$ cat config.mk
export PLATFORM = asap7
export DESIGN_NAME = jpeg_stage_sequencer
export DESIGN_NICKNAME = d
export VERILOG_FILES = /design/src/rtl/jpeg_pkg.sv /design/src/rtl/jpeg_stage_sequencer_watchdog.sv /design/src/rtl/jpeg_stage_sequencer.sv
export SDC_FILE = /design/constraint.sdc
export NUM_CORES = 1
export LEC_CHECK = 0
export BUFFER_PORTS_ARGS = -buffer_cell BUFx2_ASAP7_75t_R
export CELL_PAD_IN_SITES_DETAIL_PLACEMENT = 0
export CELL_PAD_IN_SITES_GLOBAL_PLACEMENT = 1
export CORE_UTILIZATION = 39
export CORNER = BC
export DETAILED_ROUTE_END_ITERATION = 16
export PLACE_DENSITY = 0.77
export SLEW_MARGIN = 20
export SYNTH_ARGS = -nofsm -noshare
export SYNTH_HDL_FRONTEND = slang
export SYNTH_HIERARCHICAL = 1
export SYNTH_MINIMUM_KEEP_SIZE = 0
export SYNTH_SLANG_ARGS = --single-unit
$ cat constraint.sdc
# times in ps, capacitances in fF
create_clock -name clk -period 1061 [get_ports clk]
set_clock_uncertainty 20 [all_clocks]
set_input_delay 0 -clock clk [delete_from_list [all_inputs] [get_ports clk]]
set_output_delay 0 -clock clk [all_outputs]
set_load 2 [all_outputs]
$ cat src/rtl/jpeg_pkg.sv
`default_nettype none
// ============================================================================
//  Module   : jpeg_pkg
//  Purpose  : Shared definitions for the JPEG encode pipeline control path:
//             sequencer state encoding, default stage count and the index
//             of each processing stage in the chain.
//  Ports    : none (package)
//  Revision : 1.0  initial release
// ============================================================================
package jpeg_pkg;

    // Default number of chained processing stages
    localparam int c_DEF_NUM_STAGES = 4;

    // Sequencer state encoding
    localparam logic [1:0] c_IDLE = 2'd0;
    localparam logic [1:0] c_RUN  = 2'd1;
    localparam logic [1:0] c_DONE = 2'd2;
    localparam logic [1:0] c_ERR  = 2'd3;

    // Position of each processing block in the chain
    localparam int c_STG_RGB2YCBCR = 0;
    localparam int c_STG_DCT       = 1;
    localparam int c_STG_QUAN      = 2;
    localparam int c_STG_HUFF      = 3;

endpackage : jpeg_pkg
`default_nettype wire

$ cat src/rtl/jpeg_stage_sequencer_watchdog.sv
`default_nettype none
// ============================================================================
//  Module   : stage_watchdog
//  Purpose  : Per-stage cycle counter. Counts cycles while enabled, clears on
//             request, and flags expiry in the last permitted cycle so the
//             sequencer can leave the stage on the following edge.
//  Ports    : clk, rst_n      - clock, synchronous active-low reset
//             i_clr           - clear counter (stage entry / not running)
//             i_en            - count enable (stage active)
//             i_limit         - cycle limit, 0 disables expiry
//             o_expired       - counter reached i_limit-1 while enabled
//  Revision : 1.0  initial release
// ============================================================================
module stage_watchdog
    import jpeg_pkg::*;
#(
    parameter int TO_W = 16
) (
    input  logic            clk,
    input  logic            rst_n,
    input  logic            i_clr,
    input  logic            i_en,
    input  logic [TO_W-1:0] i_limit,
    output logic            o_expired
);

    logic [TO_W-1:0] r_cnt;

    always_ff @(posedge clk) begin
        if (!rst_n) begin
            r_cnt <= '0;
        end else if (i_clr) begin
            r_cnt <= '0;
        end else if (i_en) begin
            r_cnt <= r_cnt + TO_W'(1);
        end
    end

    // Counter value k means the stage is in its (k+1)-th enabled cycle, so
    // matching limit-1 marks the final cycle the stage is allowed.
    assign o_expired = i_en && (i_limit != '0) && (r_cnt == (i_limit - TO_W'(1)));

endmodule : stage_watchdog
`default_nettype wire

$ cat src/rtl/jpeg_stage_sequencer.sv
`default_nettype none
// ============================================================================
//  Module   : jpeg_stage_sequencer
//  Purpose  : Steps a chain of NUM_STAGES processing blocks in order for every
//             8x8 block of a frame, with block counting, per-stage watchdog,
//             abort and a single-cycle frame-done pulse.
//  Ports    : clk, rst_n      - clock, synchronous active-low reset
//             start           - frame start pulse (accepted in IDLE only)
//             num_blocks      - blocks in the frame, captured on start
//             timeout_limit   - per-stage cycle limit (0 = off), captured
//             abort           - return to IDLE from any state
//             stage_done      - per-stage completion, active stage only
//             stage_en        - one-hot enable of the active stage
//             busy            - frame in progress
//             frame_valid     - one-cycle frame completion pulse
//             error           - watchdog expired, waiting for abort/reset
//             cur_stage       - index of the active stage
//             blk_idx         - index of the block in flight
//  Revision : 1.0  initial release
// ============================================================================
module jpeg_stage_sequencer
    import jpeg_pkg::*;
#(
    parameter int NUM_STAGES = c_DEF_NUM_STAGES,
    parameter int BLK_W      = 12,
    parameter int TO_W       = 16,
    parameter int CS_W       = (NUM_STAGES > 1) ? $clog2(NUM_STAGES) : 1
) (
    input  logic                  clk,
    input  logic                  rst_n,
    input  logic                  start,
    input  logic [BLK_W-1:0]      num_blocks,
    input  logic [TO_W-1:0]       timeout_limit,
    input  logic                  abort,
    input  logic [NUM_STAGES-1:0] stage_done,
    output logic [NUM_STAGES-1:0] stage_en,
    output logic                  busy,
    output logic                  frame_valid,
    output logic                  error,
    output logic [CS_W-1:0]       cur_stage,
    output logic [BLK_W-1:0]      blk_idx
);

    localparam logic [CS_W-1:0] c_LAST_STAGE = CS_W'(NUM_STAGES - 1);

    logic [1:0]       r_state;
    logic [CS_W-1:0]  r_cur_stage;
    logic [BLK_W-1:0] r_blk_idx;
    logic [BLK_W-1:0] r_num_blocks;
    logic [TO_W-1:0]  r_limit;

    logic w_run;
    logic w_done;
    logic w_last_stage;
    logic w_last_blk;
    logic w_expired;

    assign w_run        = (r_state == c_RUN);
    // Only the active stage's completion bit is looked at
    assign w_done       = w_run && stage_done[r_cur_stage];
    assign w_last_stage = (r_cur_stage == c_LAST_STAGE);
    // num_blocks is non-zero whenever RUN is entered, so minus one never wraps
    assign w_last_blk   = (r_blk_idx == (r_num_blocks - BLK_W'(1)));

    // Cleared outside RUN and on every handoff so each stage starts at zero
    stage_watchdog #(
        .TO_W (TO_W)
    ) u_watchdog (
        .clk       (clk),
        .rst_n     (rst_n),
        .i_clr     (!w_run || w_done),
        .i_en      (w_run),
        .i_limit   (r_limit),
        .o_expired (w_expired)
    );

    always_ff @(posedge clk) begin
        if (!rst_n) begin
            r_state      <= c_IDLE;
            r_cur_stage  <= '0;
            r_blk_idx    <= '0;
            r_num_blocks <= '0;
            r_limit      <= '0;
        end else if (abort) begin
            r_state     <= c_IDLE;
            r_cur_stage <= '0;
            r_blk_idx   <= '0;
        end else begin
            case (r_state)
                c_IDLE: begin
                    if (start) begin
                        r_num_blocks <= num_blocks;
                        r_limit      <= timeout_limit;
                        r_cur_stage  <= '0;
                        r_blk_idx    <= '0;
                        r_state      <= (num_blocks != '0) ? c_RUN : c_DONE;
                    end
                end
                c_RUN: begin
                    // Completion in the expiry cycle takes precedence
                    if (w_done) begin
                        if (!w_last_stage) begin
                            r_cur_stage <= r_cur_stage + CS_W'(1);
                        end else if (!w_last_blk) begin
                            r_cur_stage <= '0;
                            r_blk_idx   <= r_blk_idx + BLK_W'(1);
                        end else begin
                            r_state <= c_DONE;
                        end
                    end else if (w_expired) begin
                        r_state <= c_ERR;
                    end
                end
                c_DONE: begin
                    r_state     <= c_IDLE;
                    r_cur_stage <= '0;
                    r_blk_idx   <= '0;
                end
                default: begin
                    // ERR: position held for debug until abort or reset
                    r_state <= c_ERR;
                end
            endcase
        end
    end

    always_comb begin
        stage_en = '0;
        if (w_run) begin
            stage_en[r_cur_stage] = 1'b1;
        end
    end

    assign busy        = w_run;
    assign frame_valid = (r_state == c_DONE);
    assign error       = (r_state == c_ERR);
    assign cur_stage   = r_cur_stage;
    assign blk_idx     = r_blk_idx;

endmodule : jpeg_stage_sequencer
`default_nettype wire
== Yosys cells after proc, flatten, opt, wreduce, memory -nomap -nowiden ==
Index checks and enable logic that the tools add are counted.
Storage, ports and cells
  bits in registers: 60
  input bits: 36
  output and inout bits: 21
  logic and storage cells: 67
Operators by class
  add/subtract/negate cells: 5
  reduce and logical (&&, ||, !) cells: 16
  bitwise logic cells: 2
  mux-type cells: 22
  equality and inequality tests: 14
  order comparisons: 2
Operator list (number)
  $mux W12: 4
  $pmux W12 S3: 1
  $mux W2: 10
  $add A16 B1 Y16 const B: 1
  $eq A16 B16 Y1: 1
  $reduce_bool A16 Y1: 1
  $sub A16 B1 Y16 const B: 1
  $add A12 B1 Y12 const B: 1
  $eq A12 B12 Y1: 1
  $ne A3 B3 Y1 const B: 4
  $pmux W2 S3: 2
  $reduce_bool A12 Y1: 1
  $sub A12 B1 Y12 const B: 1
  $ne A2 B2 Y1 const B: 4
  $reduce_and A4 Y1: 2
  $eq A2 B2 Y1 const B: 3
  $reduce_and A5 Y1: 1
  $logic_and A1 B1 Y1: 4
  $mux W4: 1
  $reduce_or A2 Y1: 2
  $lt A2 B3 Y1 const B: 1
  $reduce_and A3 Y1: 1
  $reduce_bool A3 Y1: 1
  $add A2 B1 Y2 const B: 1
  other kinds (9): 11

== Longest topological paths before layout ==
Gate-level depths: netlist of run 1.
  word-level depth: 6
  depth in mapped cells: 12
  mapped depth without buffers: 11

== Hierarchy ==
The synthesis of run 1 kept the hierarchy.
Modules (own cells, without submodules)
  jpeg_stage_sequencer: seq. area each 12.830 µm², cells each 318, area each 39.249 µm², times used 1
  stage_watchdog: seq. area each 4.666 µm², cells each 132, area each 16.942 µm², times used 1

== Worst setup path before layout of run 1 ==
No wires, ideal clock.
  path type: register -> register
  from: reg r_state[0]
  to: reg u_watchdog.r_cnt[15]
  required time: 1026.0 ps
  buffers on the path: 0
  library setup time: 15.0 ps
  clock period less this slack: 361.5 ps
  slack: 699.5 ps
  arrival time: 326.5 ps
  cell stages (with the launch flop): 11
  path through: DFFHQNx1 -> INVx1 -> NAND2x1 -> INVx2 -> INVx1 -> OR5x1 -> OR4x1 -> OR5x1 -> OR3x1 -> XOR2x2 -> AND2x2
On the way
  cells in the longest elaborated chain, start to end: 4
  elaborated cells on any way between the ends: 5
  those cells by class: 1 x eq/ne; 4 x reduce/logical
RTL lines
  start: declaration: RTL line jpeg_stage_sequencer.sv:46  | logic [1:0] r_state;
  start signal: assignment: RTL line jpeg_stage_sequencer.sv:79  | r_state <= c_IDLE;
  start signal: assignment: RTL line jpeg_stage_sequencer.sv:85  | r_state <= c_IDLE;
  start signal: assignment: RTL line jpeg_stage_sequencer.sv:96  | r_state <= (num_blocks != '0) ? c_RUN : c_DONE;
  $eq A2 B1 Y1 *: RTL line jpeg_stage_sequencer.sv:58  | assign w_run = (r_state == c_RUN);
  named net busy: RTL line jpeg_stage_sequencer.sv:37  | output logic busy,
  $logic_not A1 Y1 or $logic_and A1 B1 Y1 (tied branches): RTL line jpeg_stage_sequencer.sv:71, jpeg_stage_sequencer.sv:60
  $logic_or A1 B1 Y1: RTL line jpeg_stage_sequencer.sv:71  | .i_clr (!w_run || w_done),
  $reduce_or A2 Y1 (no line)
  end signal: assignment: RTL line jpeg_stage_sequencer_watchdog.sv:35  | r_cnt <= r_cnt + TO_W'(1);
  end: declaration: RTL line jpeg_stage_sequencer_watchdog.sv:27  | logic [TO_W-1:0] r_cnt;
The timed path passes the listed nets; every way through them passes the cells marked *.
A chain may end at the register's enable or synchronous reset.

== Worst setup path in the final report of run 1 ==
  from: reg r_state[0]
  to: reg u_watchdog.r_cnt[15]
On the way
  cells in the longest elaborated chain, start to end: 4
  elaborated cells on any way between the ends: 5
  those cells by class: 1 x eq/ne; 4 x reduce/logical
RTL lines (RTL line)
  $eq A2 B1 Y1 *: jpeg_stage_sequencer.sv:58
  $logic_not A1 Y1 or $logic_and A1 B1 Y1 (tied branches): jpeg_stage_sequencer.sv:71, jpeg_stage_sequencer.sv:60
  $logic_or A1 B1 Y1: jpeg_stage_sequencer.sv:71
  $reduce_or A2 Y1 (no line)
Every way passes the cells marked *; elsewhere a longest branch is shown, timed or not.

==> summary.txt, run 1 <==
Outcome
  – Run status: finished clean

Synthesis
  – Post-synthesis cell count: 450
  – Biggest area contributors in the synthesized netlist: DFFHQNx1_ASAP7_75t_R, OA211x2_ASAP7_75t_R, XOR2x2_ASAP7_75t_R
  – Flip-flop and latch count after synthesis: 60
  – Synthesized netlist net count: 486
  – Synth top area share: 0.311
  – Library cell with the largest summed area after synthesis: DFFHQNx1_ASAP7_75t_R
  – Part of the Yosys area used for sequential elements: 0.311
  – Number of warning messages in the yosys log: 33
  – Distinct cell type count of the synthesized netlist: 36
  – Synth Cell Area: about 56 µm²
  – Mean cell area of the mapped netlist: between 0.1 and 0.15 µm²

Worst hold path
  – HP Class: in -> reg

Setup path
  – Nature of the critical path startpoint: flop
  – Number of buffer and inverter instances along the worst setup path: 3
  – Required time at the worst-slack endpoint: 1080 ps
  – Number of cells on the worst reg-to-reg path: 10
  – Setup crit end kind: flop
  – Critical Path Stages: 10
  – Stage delay of the slowest cell on the critical path: approximately 48 ps
  – Slowest cell on crit path: DFFHQNx1_ASAP7_75t_R
  – CP startpoint: r_state[0]
  – Maximum net fanout on the critical path: 12
  – Worst setup slack for register-to-register paths: just under 700 ps
  – CP delay by family, top: simple AND/OR/NAND/NOR gates
  – Endpoint arrival time on the critical path: ~400 ps
  – Startpoint-to-endpoint class of the critical path: reg -> reg
  – Crit Reg-Reg Startpoint: r_state[0]
  – Series of cell instances along the critical path: INVx1, NAND2x1, INVx2, INVx1, OR5x1, OR4x1, OR5x1, OR3x1, XOR2x2, AND2x2
  – Crit path capture: u_watchdog/r_cnt[15]
  – Reg-to-reg critical path endpoint: u_watchdog/r_cnt[15]

Layout
  – Count of nets after finishing: roughly 670
  – Post-synthesis to final-layout area growth: 31.1%
  – Antenna cell count: 0
  – Post-route core utilization: 0.519
  – Fraction of layout instances using a drive strength above 1: 0.529
  – Fill cell instance count of the final layout: 702

Clock network
  – Clock-pin transition on the worst setup and hold timing paths: 16 ps
  – Clock tree from TritonCTS: built
  – Clock insertion delay at the later pin of the skew report: roughly 46 ps
  – Clock tree root buffer cell: BUFx4_ASAP7_75t_R
  – Depth of the CTS H-tree: 3
  – Num CTS Buffers: 9
  – CTS Hold Buffers Added: 120
  – Number of clock sinks: 60
  – Cells resized by post-CTS repair: 0
  – Max Buffers Root-to-Sink: 2
  – Post CTS Setup Buffer Count: 0

Routing
  – Number of vias after detailed routing: approximately 4,700
  – Post-DR vias/cell: between 6 and 7
  – Routed wire length: 1260 µm
  – First-pass detailed-route iteration total: 3
  – Wire length per cell: 1.73 µm
  – DRC violations left: 0
  – Number of nets with antenna violations after detailed routing: 0
  – DR iter-0 viols: 93

Pwr
  – Sequential Power Share: 0.390
  – Cell-internal power: between 150 and 200 µW
  – Combinational Power Share: 0.254
  – Switching power summed over all nets: 60.9 µW
  – Largest voltage drop on the vdd net: 0.780 mV
  – Leakage Power: 47.9 nW
  – Clock share of power: 0.356
  – Switching power as a share of total power: 0.257
  – Final total power: 237 µW
  – Power per Cell Area: roughly 3200 nW/µm²

STA
  – Max-slew violation total from the final report: 0
  – Timing-limited maximum frequency: between 2000 and 3000 MHz
  – Setup repair after global routing missed its margin: false
  – Max_slew headroom: 0.439
  – Setup violations, final: 0
  – Worst Max-Slew Pin Slew: 180 ps
  – Final TNS setup: 0 ps
  – Share of the clock period used by the worst path after layout: 0.360
  – Hold Fails Final Rpt: 0
  – Final Hold Slack: between 2 and 2.5 ps
  – Final Critical Period: 382 ps

Floorplanning
  – Starting utilization of the core area: 0.396
  – I/O pin count: 57
  – Rows: 44
  – Die height: around 14 µm
  – Floorplan Core Area: roughly 140 µm²
  – Die Area: between 150 and 200 µm²
  – Width of the die: 14.0 µm

Place
  – Post-DP HPWL: about 830 µm
  – Placer Congestion: ~0.54
  – Port buffer count: 56

Global routing
  – Most utilized layer in the global route result: M2
  – GRT Overall Usage: 0.0795
  – M4 track demand over resource: 0.0226
  – Grt ovf: 0
  – M2 layer usage reported by global route: 0.183
  – Wire length of the first global-routing pass: around 2000 µm
  – Maximum number of pins on one net before global-route repair: 57
  – Number of global-route vias before repair: between 4,000 and 5,000
  – M3 global-route usage: 0.151

Flow run
  – Count of maximum capacitance violations: 0
==> final cells by class <==
| class | instances | area, µm² | area share |
|---|---|---|---|
| multi-input cells | 315 | 34.6 | 0.470 |
| flip-flops and latches | 60 | 17.5 | 0.238 |
| repair buffers | 196 | 14.3 | 0.194 |
| well taps | 88 | 2.57 | 0.0348 |
| inverters | 56 | 2.48 | 0.0337 |
| clock buffers | 15 | 2.13 | 0.0289 |
| clock inverters | 1 | 0.0729 | 0.000990 |
==> metrics by stage <==
stage | cell area [µm²] | std cells | setup WS [ps]
global route | 73.6 | 731 | 668
detailed placement | 61.3 | 576 | 679
finish | 73.6 | 731 | 679
global placement | 61.3 | 576 | 687
floorplan | 56.2 | 450 | 699
CTS | 72.3 | 712 | 681
==> logic make-up after synthesis <==
| kind of cell | share of synthesized area |
|---|---|
| buffers and inverters | 0.0729 |
| and+or+nand+nor | 0.310 |
| DFF | 0.311 |
| AOI/OAI and AO/OA | 0.174 |
| xor gates and xnor gates | 0.132 |
==> power groups by stage <==
| stage | clock, mW | combinational (mW) | sequential (mW) |
|---|---|---|---|
| global route | 0.0881 | 0.0625 | 0.0928 |
| floorplan | 0 | 0.0435 | 0.0943 |
| CTS | 0.0850 | 0.0577 | 0.0926 |
| global placement | 0 | 0.0470 | 0.0954 |
| detailed placement | 0 | 0.0474 | 0.0955 |
| finish | 0.0844 | 0.0602 | 0.0926 |
==> cells in the final DEF (no fill, tap or decap), types with 8 or more instances in the layout <==
master	netlist	routed
NOR2x1_ASAP7_75t_R	12	12
INVx1_ASAP7_75t_R	54	54
NAND2x1_ASAP7_75t_R	45	45
AO21x1_ASAP7_75t_R	17	17
BUFx4_ASAP7_75t_R	0	9
AND2x2_ASAP7_75t_R	14	14
OR4x1_ASAP7_75t_R	18	18
OA211x2_ASAP7_75t_R	43	43
XNOR2x2_ASAP7_75t_R	19	19
BUFx2_ASAP7_75t_R	13	196
AND3x1_ASAP7_75t_R	35	35
OR2x2_ASAP7_75t_R	14	14
OR3x1_ASAP7_75t_R	24	24
XOR2x2_ASAP7_75t_R	26	26
DFFHQNx1_ASAP7_75t_R	60	60
OAI21x1_ASAP7_75t_R	8	8
==> metal layers <==
metal,up-vias,share of wire,routed length (µm)
M3,199,0.47,596
M7,-,0,0
M5,0,0.032,41
M1,1940,-,-
M2,2566,0.43,541
M4,41,0.066,83
M6,0,0,0
==> synth_stat cells <==
library cell,n
AND2x2_ASAP7_75t_R,14
AND3x1_ASAP7_75t_R,35
AND3x4_ASAP7_75t_R,1
AND4x1_ASAP7_75t_R,6
AND5x1_ASAP7_75t_R,3
AND5x2_ASAP7_75t_R,1
AO21x1_ASAP7_75t_R,17
AO22x1_ASAP7_75t_R,1
AO31x2_ASAP7_75t_R,1
AO32x1_ASAP7_75t_R,5
AOI21x1_ASAP7_75t_R,2
AOI22x1_ASAP7_75t_R,1
BUFx2_ASAP7_75t_R,13
BUFx3_ASAP7_75t_R,3
BUFx4f_ASAP7_75t_R,1
BUFx6f_ASAP7_75t_R,2
DFFHQNx1_ASAP7_75t_R,60
INVx1_ASAP7_75t_R,54
INVx2_ASAP7_75t_R,2
NAND2x1_ASAP7_75t_R,45
NAND3x1_ASAP7_75t_R,3
NOR2x1_ASAP7_75t_R,12
NOR3x1_ASAP7_75t_R,3
OA211x2_ASAP7_75t_R,43
OA21x2_ASAP7_75t_R,4
OA221x2_ASAP7_75t_R,1
OA31x2_ASAP7_75t_R,1
OA33x2_ASAP7_75t_R,1
OAI21x1_ASAP7_75t_R,8
OR2x2_ASAP7_75t_R,14
OR3x1_ASAP7_75t_R,24
OR4x1_ASAP7_75t_R,18
OR5x1_ASAP7_75t_R,5
XNOR2x1_ASAP7_75t_R,1
XNOR2x2_ASAP7_75t_R,19
XOR2x2_ASAP7_75t_R,26
==> sequential cells by signal, summed over array words and instances (netlist names) <==
register / count
blk_idx: 12
r_num_blocks: 12
cur_stage: 2
u_watchdog/r_cnt: 16
r_state: 2
r_limit: 16
==> worst min path at each step <==
stage / startpoint / to / cells past startpoint / slack (ps)
floorplan: rst_n / cur_stage[1] / 2 / -10
global placement: timeout_limit[10] / r_limit[10] / 2 / 2
detailed placement: timeout_limit[8] / r_limit[8] / 2 / 3
CTS: timeout_limit[1] / r_limit[1] / 5 / -13
global route: timeout_limit[13] / r_limit[13] / 6 / 0.2
finish: timeout_limit[13] / r_limit[13] / 6 / 2
==> worst reg2reg max path: cells and delay by family, from the launching register on <==
kind / cells / stage delay [ps]
DFF: 1 / 48
buffers and inverters: 3 / 80
xor gates and xnor gates: 1 / 26
and+or+nand+nor: 6 / 202
No activity file was read; power rests on OpenSTA's default activity.
==> run 2: changes to the inputs <==
Settings changed: ABC_AREA from default to 1, PLACE_DENSITY 0.77 to 0.76.
Clock period 1061 ps to 360 ps, I/O delays scaled along.
==> run 2 against run 1 <==
Against the previous run:
- wire length grew 11%
- critical path depth grew 2
- final cell count grew 18%
- worst hold slack gained 0.28 ps
- worst setup slack lost 650 ps
- register-to-register slack lost 650 ps
- fmax grew 16%
- via count grew 9.6%
- power grew to 3.4 times the previous value
- sequential share of layout area shrank 3.4 points
==> summary.txt, run 2 <==
Outcome
  – Run status: finished clean

Clock network
  – Clock insertion delay at the later pin of the skew report: 47 ps (about the same)
  – Clock tree root buffer cell: BUFx4_ASAP7_75t_R
  – Max Buffers Root-to-Sink: 2 (unchanged)
  – Depth of the CTS H-tree: 3 (unchanged)
  – Clock-pin transition on the worst setup and hold timing paths: 17 ps (about the same)
  – Num CTS Buffers: 9 (unchanged)
  – Cells resized by post-CTS repair: 0 (unchanged)
  – Clock tree from TritonCTS: built
  – Number of clock sinks: 60 (unchanged)

Synthesis
  – Flip-flop and latch count after synthesis: 60 (unchanged)
  – Post-synthesis cell count: 568 (+26%)
  – Library cell with the largest summed area after synthesis: DFFHQNx1_ASAP7_75t_R
  – Part of the Yosys area used for sequential elements: 0.259 (-0.0525)
  – Top cells by count, synth: NAND2x1_ASAP7_75t_R, INVx1_ASAP7_75t_R, NOR2x1_ASAP7_75t_R
  – Synth Cell Area: 67.6 µm² (+20%)
  – Biggest area contributors in the synthesized netlist: DFFHQNx1_ASAP7_75t_R, NAND2x1_ASAP7_75t_R, NOR2x1_ASAP7_75t_R
  – Most repeated cell in the gate-level netlist after synthesis: NAND2x1_ASAP7_75t_R
  – Distinct cell type count of the synthesized netlist: 37 (+2.8%)
  – Most instantiated flip-flop cell in the synthesis netlist: DFFHQNx1_ASAP7_75t_R
  – Synth top area share: 0.259 (-0.0525)
  – Synthesized netlist net count: 604 (+24%)
  – Mean cell area of the mapped netlist: 0.119 µm² (-4.7%)
  – Number of warning messages in the yosys log: 33 (unchanged)
  – Post-synth ARST share: 0 (unchanged)

STA
  – Share of the clock period used by the worst path after layout: 0.915 (+0.555)
  – Worst path setup slack after routing: 30.5 ps (-648 ps)
  – Worst Max-Slew Pin Slew: 160 ps (-19.1 ps)
  – Max_slew headroom: 0.498 (+0.0598)
  – Setup repair after global routing missed its margin: false
  – Max-slew violation total from the final report: 0 (unchanged)
  – Hold Fails Final Rpt: 0 (unchanged)
  – Final TNS setup: 0 ps (unchanged)
  – Final Hold Slack: 2.71 ps (+0.278 ps)
  – Setup violations, final: 0 (unchanged)
  – Final Critical Period: 329 ps (-52.9 ps)
  – Timing-limited maximum frequency: 3040 MHz (+16%)

Worst hold path
  – Hold Path Depth: 6 (unchanged)
  – HP Class: in -> reg
  – Worst Hold Path EP: r_num_blocks[11]
  – Hold path start: num_blocks[11]

Flow run
  – Count of maximum capacitance violations: 0 (unchanged)

Place
  – Post-DP HPWL: 984 µm (+19%)
  – Port buffer count: 56 (unchanged)
  – Placer Congestion: 0.553 (+3.1%)
  – Number of cells in the design after placement: 701 (+22%)
  – Place WS: 31.6 ps (-647 ps)

Routing
  – Wire length per cell: 1.62 µm (-6.4%)
  – Post-DR vias/cell: 6.00 (-7.5%)
  – DR iter-0 viols: 59 (-37%)
  – DRC violations left: 0 (unchanged)
  – Number of vias after detailed routing: 5,200 (+9.6%)
  – First-pass detailed-route iteration total: 3 (unchanged)
  – Routed wire length: 1400 µm (+11%)
  – Number of nets with antenna violations after detailed routing: 0 (unchanged)

Floorplanning
  – Rows: 48 (+9.1%)
  – Starting utilization of the core area: 0.397 (+0.00113)
  – Floorplan Core Area: 170 µm² (+20%)
  – Width of the die: 15.2 µm (+8.3%)
  – I/O pin count: 57 (unchanged)
  – Die height: 15.2 µm (+8.3%)
  – Die Area: 230 µm² (+17%)

Global routing
  – Wire length of the first global-routing pass: 2310 µm (+15%)
  – M4 track demand over resource: 0.0198 (-0.00273)
  – Most utilized layer in the global route result: M2
  – GRT Overall Usage: 0.0779 (-0.00157)
  – Grt ovf: 0 (unchanged)
  – M2 layer usage reported by global route: 0.171 (-0.0121)
  – M3 global-route usage: 0.160 (+0.00898)
  – Maximum number of pins on one net before global-route repair: 57 (unchanged)
  – Number of global-route vias before repair: 5,161 (+16%)

Setup path
  – Startpoint-to-endpoint class of the critical path: reg -> reg
  – Setup crit end kind: flop
  – Crit Reg-Reg Startpoint: r_num_blocks[0]
  – Series of cell instances along the critical path: NAND2x2, NOR2x2, NAND2x2, NOR2x2, AOI21x1, INVx1, AOI21x1, NAND2x1, OAI21x1, AOI21x1, AND2x2, NOR2x2
  – Number of buffer and inverter instances along the worst setup path: 1 (-2)
  – Required time at the worst-slack endpoint: 379 ps (-701 ps)
  – Stage delay of the slowest cell on the critical path: 57 ps (+9 ps)
  – CP delay by family, top: simple AND/OR/NAND/NOR gates
  – Nature of the critical path startpoint: flop
  – Endpoint arrival time on the critical path: 348 ps (-53 ps)
  – Reg-to-reg critical path endpoint: blk_idx[5]
  – Number of cells on the worst reg-to-reg path: 12 (+2)
  – Slowest cell on crit path: DFFHQNx1_ASAP7_75t_R
  – Maximum net fanout on the critical path: 14 (+2)
  – Worst setup slack for register-to-register paths: 31 ps (-648 ps)

Layout
  – Post-synthesis to final-layout area growth: 27.2%
  – Non-filler cells in the finished layout: 866 (+18%)
  – Most common cell after layout, fill and taps aside: BUFx2_ASAP7_75t_R
  – Commonest cells after routing, fill and taps aside: BUFx2_ASAP7_75t_R, NAND2x1_ASAP7_75t_R, INVx1_ASAP7_75t_R
  – Count of nets after finishing: 801 (+19%)
  – Largest registers: r_limit: 16 flops, u_watchdog/r_cnt: 16 flops
  – Fraction of layout instances using a drive strength above 1: 0.447 (-0.0820)
  – Antenna cell count: 0 (unchanged)

Pwr
  – Largest voltage drop on the vdd net: 3.31 mV (+320%)
  – Clock share of power: 0.317 (-0.039)
  – Leakage Power: 54.0 nW (+13%)
  – Combinational Power Share: 0.341 (+0.087)
  – Sequential Power Share: 0.342 (-0.048)
  – Power per Cell Area: 9450 nW/µm² (+190%)
  – Final total power: 813 µW (+240%)
  – Cell-internal power: 548 µW (+210%)
  – Switching power summed over all nets: 265 µW (+330%)
  – Switching power as a share of total power: 0.325 (+0.0686)
[run 2: power groups by stage]
stage                     combinational (mW)  clock (mW)  sequential (mW)
after floorplan                        0.221           0            0.282
after global placement                 0.237           0            0.287
after detailed placement               0.239           0            0.287
after CTS                              0.275       0.260            0.278
after global routing                   0.290       0.268            0.278
final                                  0.277       0.258            0.278
[run 2: what timing repair did]
action                    4_1_cts  5_1_grt
hold buffers                  144        5
setup buffers                   0        0
hold endpoints to repair       40        4
[run 2: metrics by stage]
step / area, µm² / utilization
floorplan: 67.6 / -
global placement: 72.9 / 0.428
detailed placement: 72.9 / 0.428
CTS: 85.6 / 0.504
global route: 86.0 / 0.506
finish: 86.0 / 0.506
[run 2: cells by family (layout without fill, tap and decap cells)]
logic type / Yosys count / after routing / synth area share
compound gates: 107 / 107 / 0.180
xor+xnor: 39 / 39 / 0.0930
buf+inv: 109 / 311 / 0.0861
flops: 60 / 60 / 0.259
simple gates: 253 / 253 / 0.382
[run 2: worst min-delay path: cells and delay by family]
family	cells	cell delay, ps
AOI/OAI and AO/OA	1	21
buffers and inverters	5	62
[run 2: cell type report]
| cell class | instances | area, µm² |
|---|---|---|
| timing repair buffer | 208 | 15.2 |
| multi-input combinational | 399 | 44.3 |
| tap | 96 | 2.80 |
| clock inverter | 3 | 0.248 |
| clock buffer | 13 | 2.03 |
| inverter | 87 | 3.94 |
| sequential | 60 | 17.5 |
| fill | 869 | 84.1 |
[run 2: layer usage]
layer / vias up / part of all wire / wire [µm]
M1: 2201 / - / -
M2: 2770 / 0.41 / 574
M3: 190 / 0.50 / 697
M4: 39 / 0.060 / 84
M5: 0 / 0.031 / 44
M6: 0 / 0 / 0
M7: - / 0 / 0
[run 2: how the worst max path moves through the flow]
stage	slack, ps	start	to	cells after the start
after CTS	33	r_num_blocks[0]	blk_idx[6]	12
final	31	r_num_blocks[0]	blk_idx[5]	12
after global routing	18	r_num_blocks[0]	blk_idx[5]	12
after detailed placement	32	r_num_blocks[0]	blk_idx[6]	12
after global placement	38	r_num_blocks[0]	blk_idx[6]	12
after floorplan	80	r_num_blocks[0]	blk_idx[5]	13
==> run 3: changes to the inputs <==
Settings changed: CORE_ASPECT_RATIO from default to 0.9, SYNTH_HIERARCHICAL 1 to default, SYNTH_MINIMUM_KEEP_SIZE 0 to default.
==> run 3 against run 2 <==
Against the previous run:
- design area down 2.8%
- global-route usage shrank 0.051 points
- synthesized cell count fell by 2.8%
- combinational power fell by 14%
- sequential cell count unchanged
- fmax is 8.3% higher
- worst setup slack improved by 25 ps
- largest cell class unchanged
==> summary.txt, run 3 <==
Setup path
  – Required time at the worst-slack endpoint: 374 ps (-5 ps)
  – Endpoint arrival time on the critical path: 318 ps (-30 ps)
  – Startpoint-to-endpoint class of the critical path: reg -> reg
  – Stage delay of the slowest cell on the critical path: 53 ps (-4 ps)
  – Maximum net fanout on the critical path: 12 (-2)
  – Nature of the critical path startpoint: flop
  – Crit Reg-Reg Startpoint: r_num_blocks[1]
  – CP startpoint: r_num_blocks[1]
  – Top cell by count, worst path: NAND2x1_ASAP7_75t_R
  – Setup crit end kind: flop
  – Number of cells on the worst reg-to-reg path: 13 (+1)
  – Series of cell instances along the critical path: NAND2x2, NOR2x2, INVx1, NAND2x1, XOR2x2, NOR2x1, NAND2x1, INVx1, NAND2x1, NOR2x1, AOI21x1, NAND3x1, AOI21x1
  – Slowest cell on crit path: AOI21x1_ASAP7_75t_R

Layout
  – Fraction of layout instances using a drive strength above 1: 0.425 (-0.0222)
  – Most common cell after layout, fill and taps aside: BUFx2_ASAP7_75t_R
  – Count of nets after finishing: 782 (-2.4%)
  – Antenna cell count: 0 (unchanged)
  – Commonest cells after routing, fill and taps aside: BUFx2_ASAP7_75t_R, NAND2x1_ASAP7_75t_R, INVx1_ASAP7_75t_R
  – Post-synthesis to final-layout area growth: 26.5%
  – Largest registers: r_limit: 16 flops, u_watchdog.r_cnt: 16 flops
  – Area of all placed cells without fillers: 83.6 µm² (-2.8%)

Clock network
  – Cells resized by post-CTS repair: 0 (unchanged)
  – Depth of the CTS H-tree: 3 (unchanged)
  – Clock insertion delay at the later pin of the skew report: 46 ps (about the same)
  – Max Buffers Root-to-Sink: 2 (unchanged)
  – Clock tree from TritonCTS: built
  – Clock tree root buffer cell: BUFx4_ASAP7_75t_R
  – Number of clock sinks: 60 (unchanged)
  – Clock-pin transition on the worst setup and hold timing paths: 15 ps (-2 ps)
  – Num CTS Buffers: 9 (unchanged)

Place
  – Cell Area, Placed: 70.9 µm² (-2.6%)
  – Placer Congestion: 0.537 (-2.9%)
  – Port buffer count: 56 (unchanged)
  – Post-DP HPWL: 974 µm (-1.1%)

Floorplanning
  – Starting utilization of the core area: 0.398 (+0.000782)
  – Width of the die: 15.7 µm (+3.7%)
  – Rows: 45 (-6.3%)
  – Floorplan Core Area: 166 µm² (-2.4%)
  – Die height: 14.4 µm (-5.4%)
  – Die Area: 226 µm² (-1.9%)
  – I/O pin count: 57 (unchanged)

Routing
  – Amount of wire on M4 after detailed routing: 80 µm (-4.8%)
  – Uppermost layer routed: M5
  – Wire length per cell: 1.69 µm (+4.8%)
  – Routed wire length: 1420 µm (+1.5%)
  – First-pass detailed-route iteration total: 4 (+1)
  – Number of nets with antenna violations after detailed routing: 0 (unchanged)
  – Post-DR vias/cell: 6.21 (+3.4%)
  – Post-route M2 wirelength: 622 µm (+8.4%)
  – DRC violations left: 0 (unchanged)
  – Number of vias after detailed routing: 5,211 (+0.21%)
  – M3 Routed Length: 672 µm (-3.6%)
  – DR iter-0 viols: 79 (+34%)

Synthesis
  – Xor and xnor fraction of the mapped netlist area: 0.0854 (-0.00761)
  – Distinct cell type count of the synthesized netlist: 28 (-24%)
  – Synth top area share: 0.265 (+0.00582)
  – Arithmetic-cell share of the synthesized area counting full adders, half adders and majority gates: 0 (unchanged)
  – Library cell with the largest summed area after synthesis: DFFHQNx1_ASAP7_75t_R
  – Post-synth ARST share: 0 (unchanged)
  – Main combinational cell family by area after synthesis: simple AND/OR/NAND/NOR gates
  – Post-synthesis cell count: 552 (-2.8%)
  – Most repeated cell in the gate-level netlist after synthesis: NAND2x1_ASAP7_75t_R
  – Mean cell area of the mapped netlist: 0.120 µm² (+0.63%)
  – Flip-flop and latch count after synthesis: 60 (unchanged)
  – Synth Cell Area: 66.1 µm² (-2.2%)
  – Simple-Gate Fraction of Synth Area: 0.356 (-0.0256)
  – Part of the Yosys area used for sequential elements: 0.265 (+0.00582)
  – Top cells by count, synth: NAND2x1_ASAP7_75t_R, INVx1_ASAP7_75t_R, DFFHQNx1_ASAP7_75t_R
  – Number of warning messages in the yosys log: 1 (-97%)
  – Biggest area contributors in the synthesized netlist: DFFHQNx1_ASAP7_75t_R, NAND2x1_ASAP7_75t_R, NOR2x1_ASAP7_75t_R
  – Post-synthesis compound-gate area fraction: 0.208 (+0.0281)
  – Most instantiated flip-flop cell in the synthesis netlist: DFFHQNx1_ASAP7_75t_R
  – Synthesized netlist net count: 588 (-2.6%)

Worst hold path
  – HP Class: in -> reg
  – Hold path start: rst_n
  – Hold Path Depth: 3 (-3)

Pwr
  – Leakage Power: 51.4 nW (-4.7%)
  – Largest voltage drop on the vdd net: 3.03 mV (-8.2%)
  – Power per Cell Area: 8730 nW/µm² (-7.7%)

STA
  – Final Critical Period: 304 ps (-25.1 ps)
  – Timing-limited maximum frequency: 3290 MHz (+8.3%)
  – Final TNS setup: 0 ps (unchanged)
  – Max-slew violation total from the final report: 0 (unchanged)
  – Max_slew headroom: 0.529 (+0.0302)
  – Share of the clock period used by the worst path after layout: 0.845 (-0.0698)
  – Setup repair after global routing missed its margin: false
  – Setup violations, final: 0 (unchanged)
  – Worst Max-Slew Pin Slew: 151 ps (-9.67 ps)
  – Hold Fails Final Rpt: 0 (unchanged)

Global routing
  – Maximum number of pins on one net before global-route repair: 57 (unchanged)
  – Number of global-route vias before repair: 4,949 (-4.1%)
  – GRT Overall Usage: 0.0774 (-0.000515)
  – Grt ovf: 0 (unchanged)
  – Wire length of the first global-routing pass: 2270 µm (-1.6%)

Outcome
  – Run status: finished clean

Flow run
  – Count of maximum capacitance violations: 0 (unchanged)
-- run 3: worst paths after layout --
path,end,slack [ps]
setup reg to reg,blk_idx[6],56
setup / recovery,blk_idx[6],56
hold reg to reg,blk_idx[3],31
hold / removal,r_num_blocks[9],2
-- run 3: worst max-delay path, delay by kind of cell, from the launching register on --
family,cells,cell delay [ps]
simple gates,8,105
compound gates,2,64
flops,1,50
xor+xnor,1,24
buf+inv,2,21
-- run 3: area by class of cell --
cell class / instances / area (µm²)
repair buffers: 211 / 15.5
flip-flops and latches: 60 / 17.5
clock buffers: 14 / 1.74
multi-input cells: 389 / 43.0
fillers: 847 / 82.4
well taps: 90 / 2.62
inverters: 75 / 3.34
-- run 3: timing repair --
action                                 4_1_cts  5_1_grt
endpoints found under the hold margin       33       10
hold buffers                               139       11
setup buffers                                0        0
-- run 3: layer usage --
layer  vias to the layer above  GRT usage
M2                        2805      0.189
M1                        2168          -
M6                           0          0
M7                           -          0
M4                          40     0.0165
M5                           0     0.0264
M3                         198      0.146
-- run 3: report_power, final --
part | total, mW | internal, mW | switching (mW)
Clock | 0.212 | 0.117 | 0.0950
Sequential | 0.279 | 0.263 | 0.0161
Combinational | 0.239 | 0.116 | 0.123
Total | 0.730 | 0.496 | 0.234
-- run 3: cell families after synthesis --
family                 Yosys count
AND/OR/NAND/NOR                231
AO/OA/AOI/OAI                  123
buffers and inverters          103
flip-flops                      60
XOR/XNOR                        35
-- run 3: stage by stage --
stage	hold WS [ps]	worst slack (ps)	std cells	utilization	total power, mW
floorplan	-8.92	93.8	552	-	0.466
global placement	2.34	68.4	675	0.427	0.485
detailed placement	2.47	62.7	675	0.427	0.487
CTS	-11.3	57.7	828	0.499	0.727
global route	0.843	44.4	839	0.504	0.752
finish	2.38	55.7	839	0.504	0.730
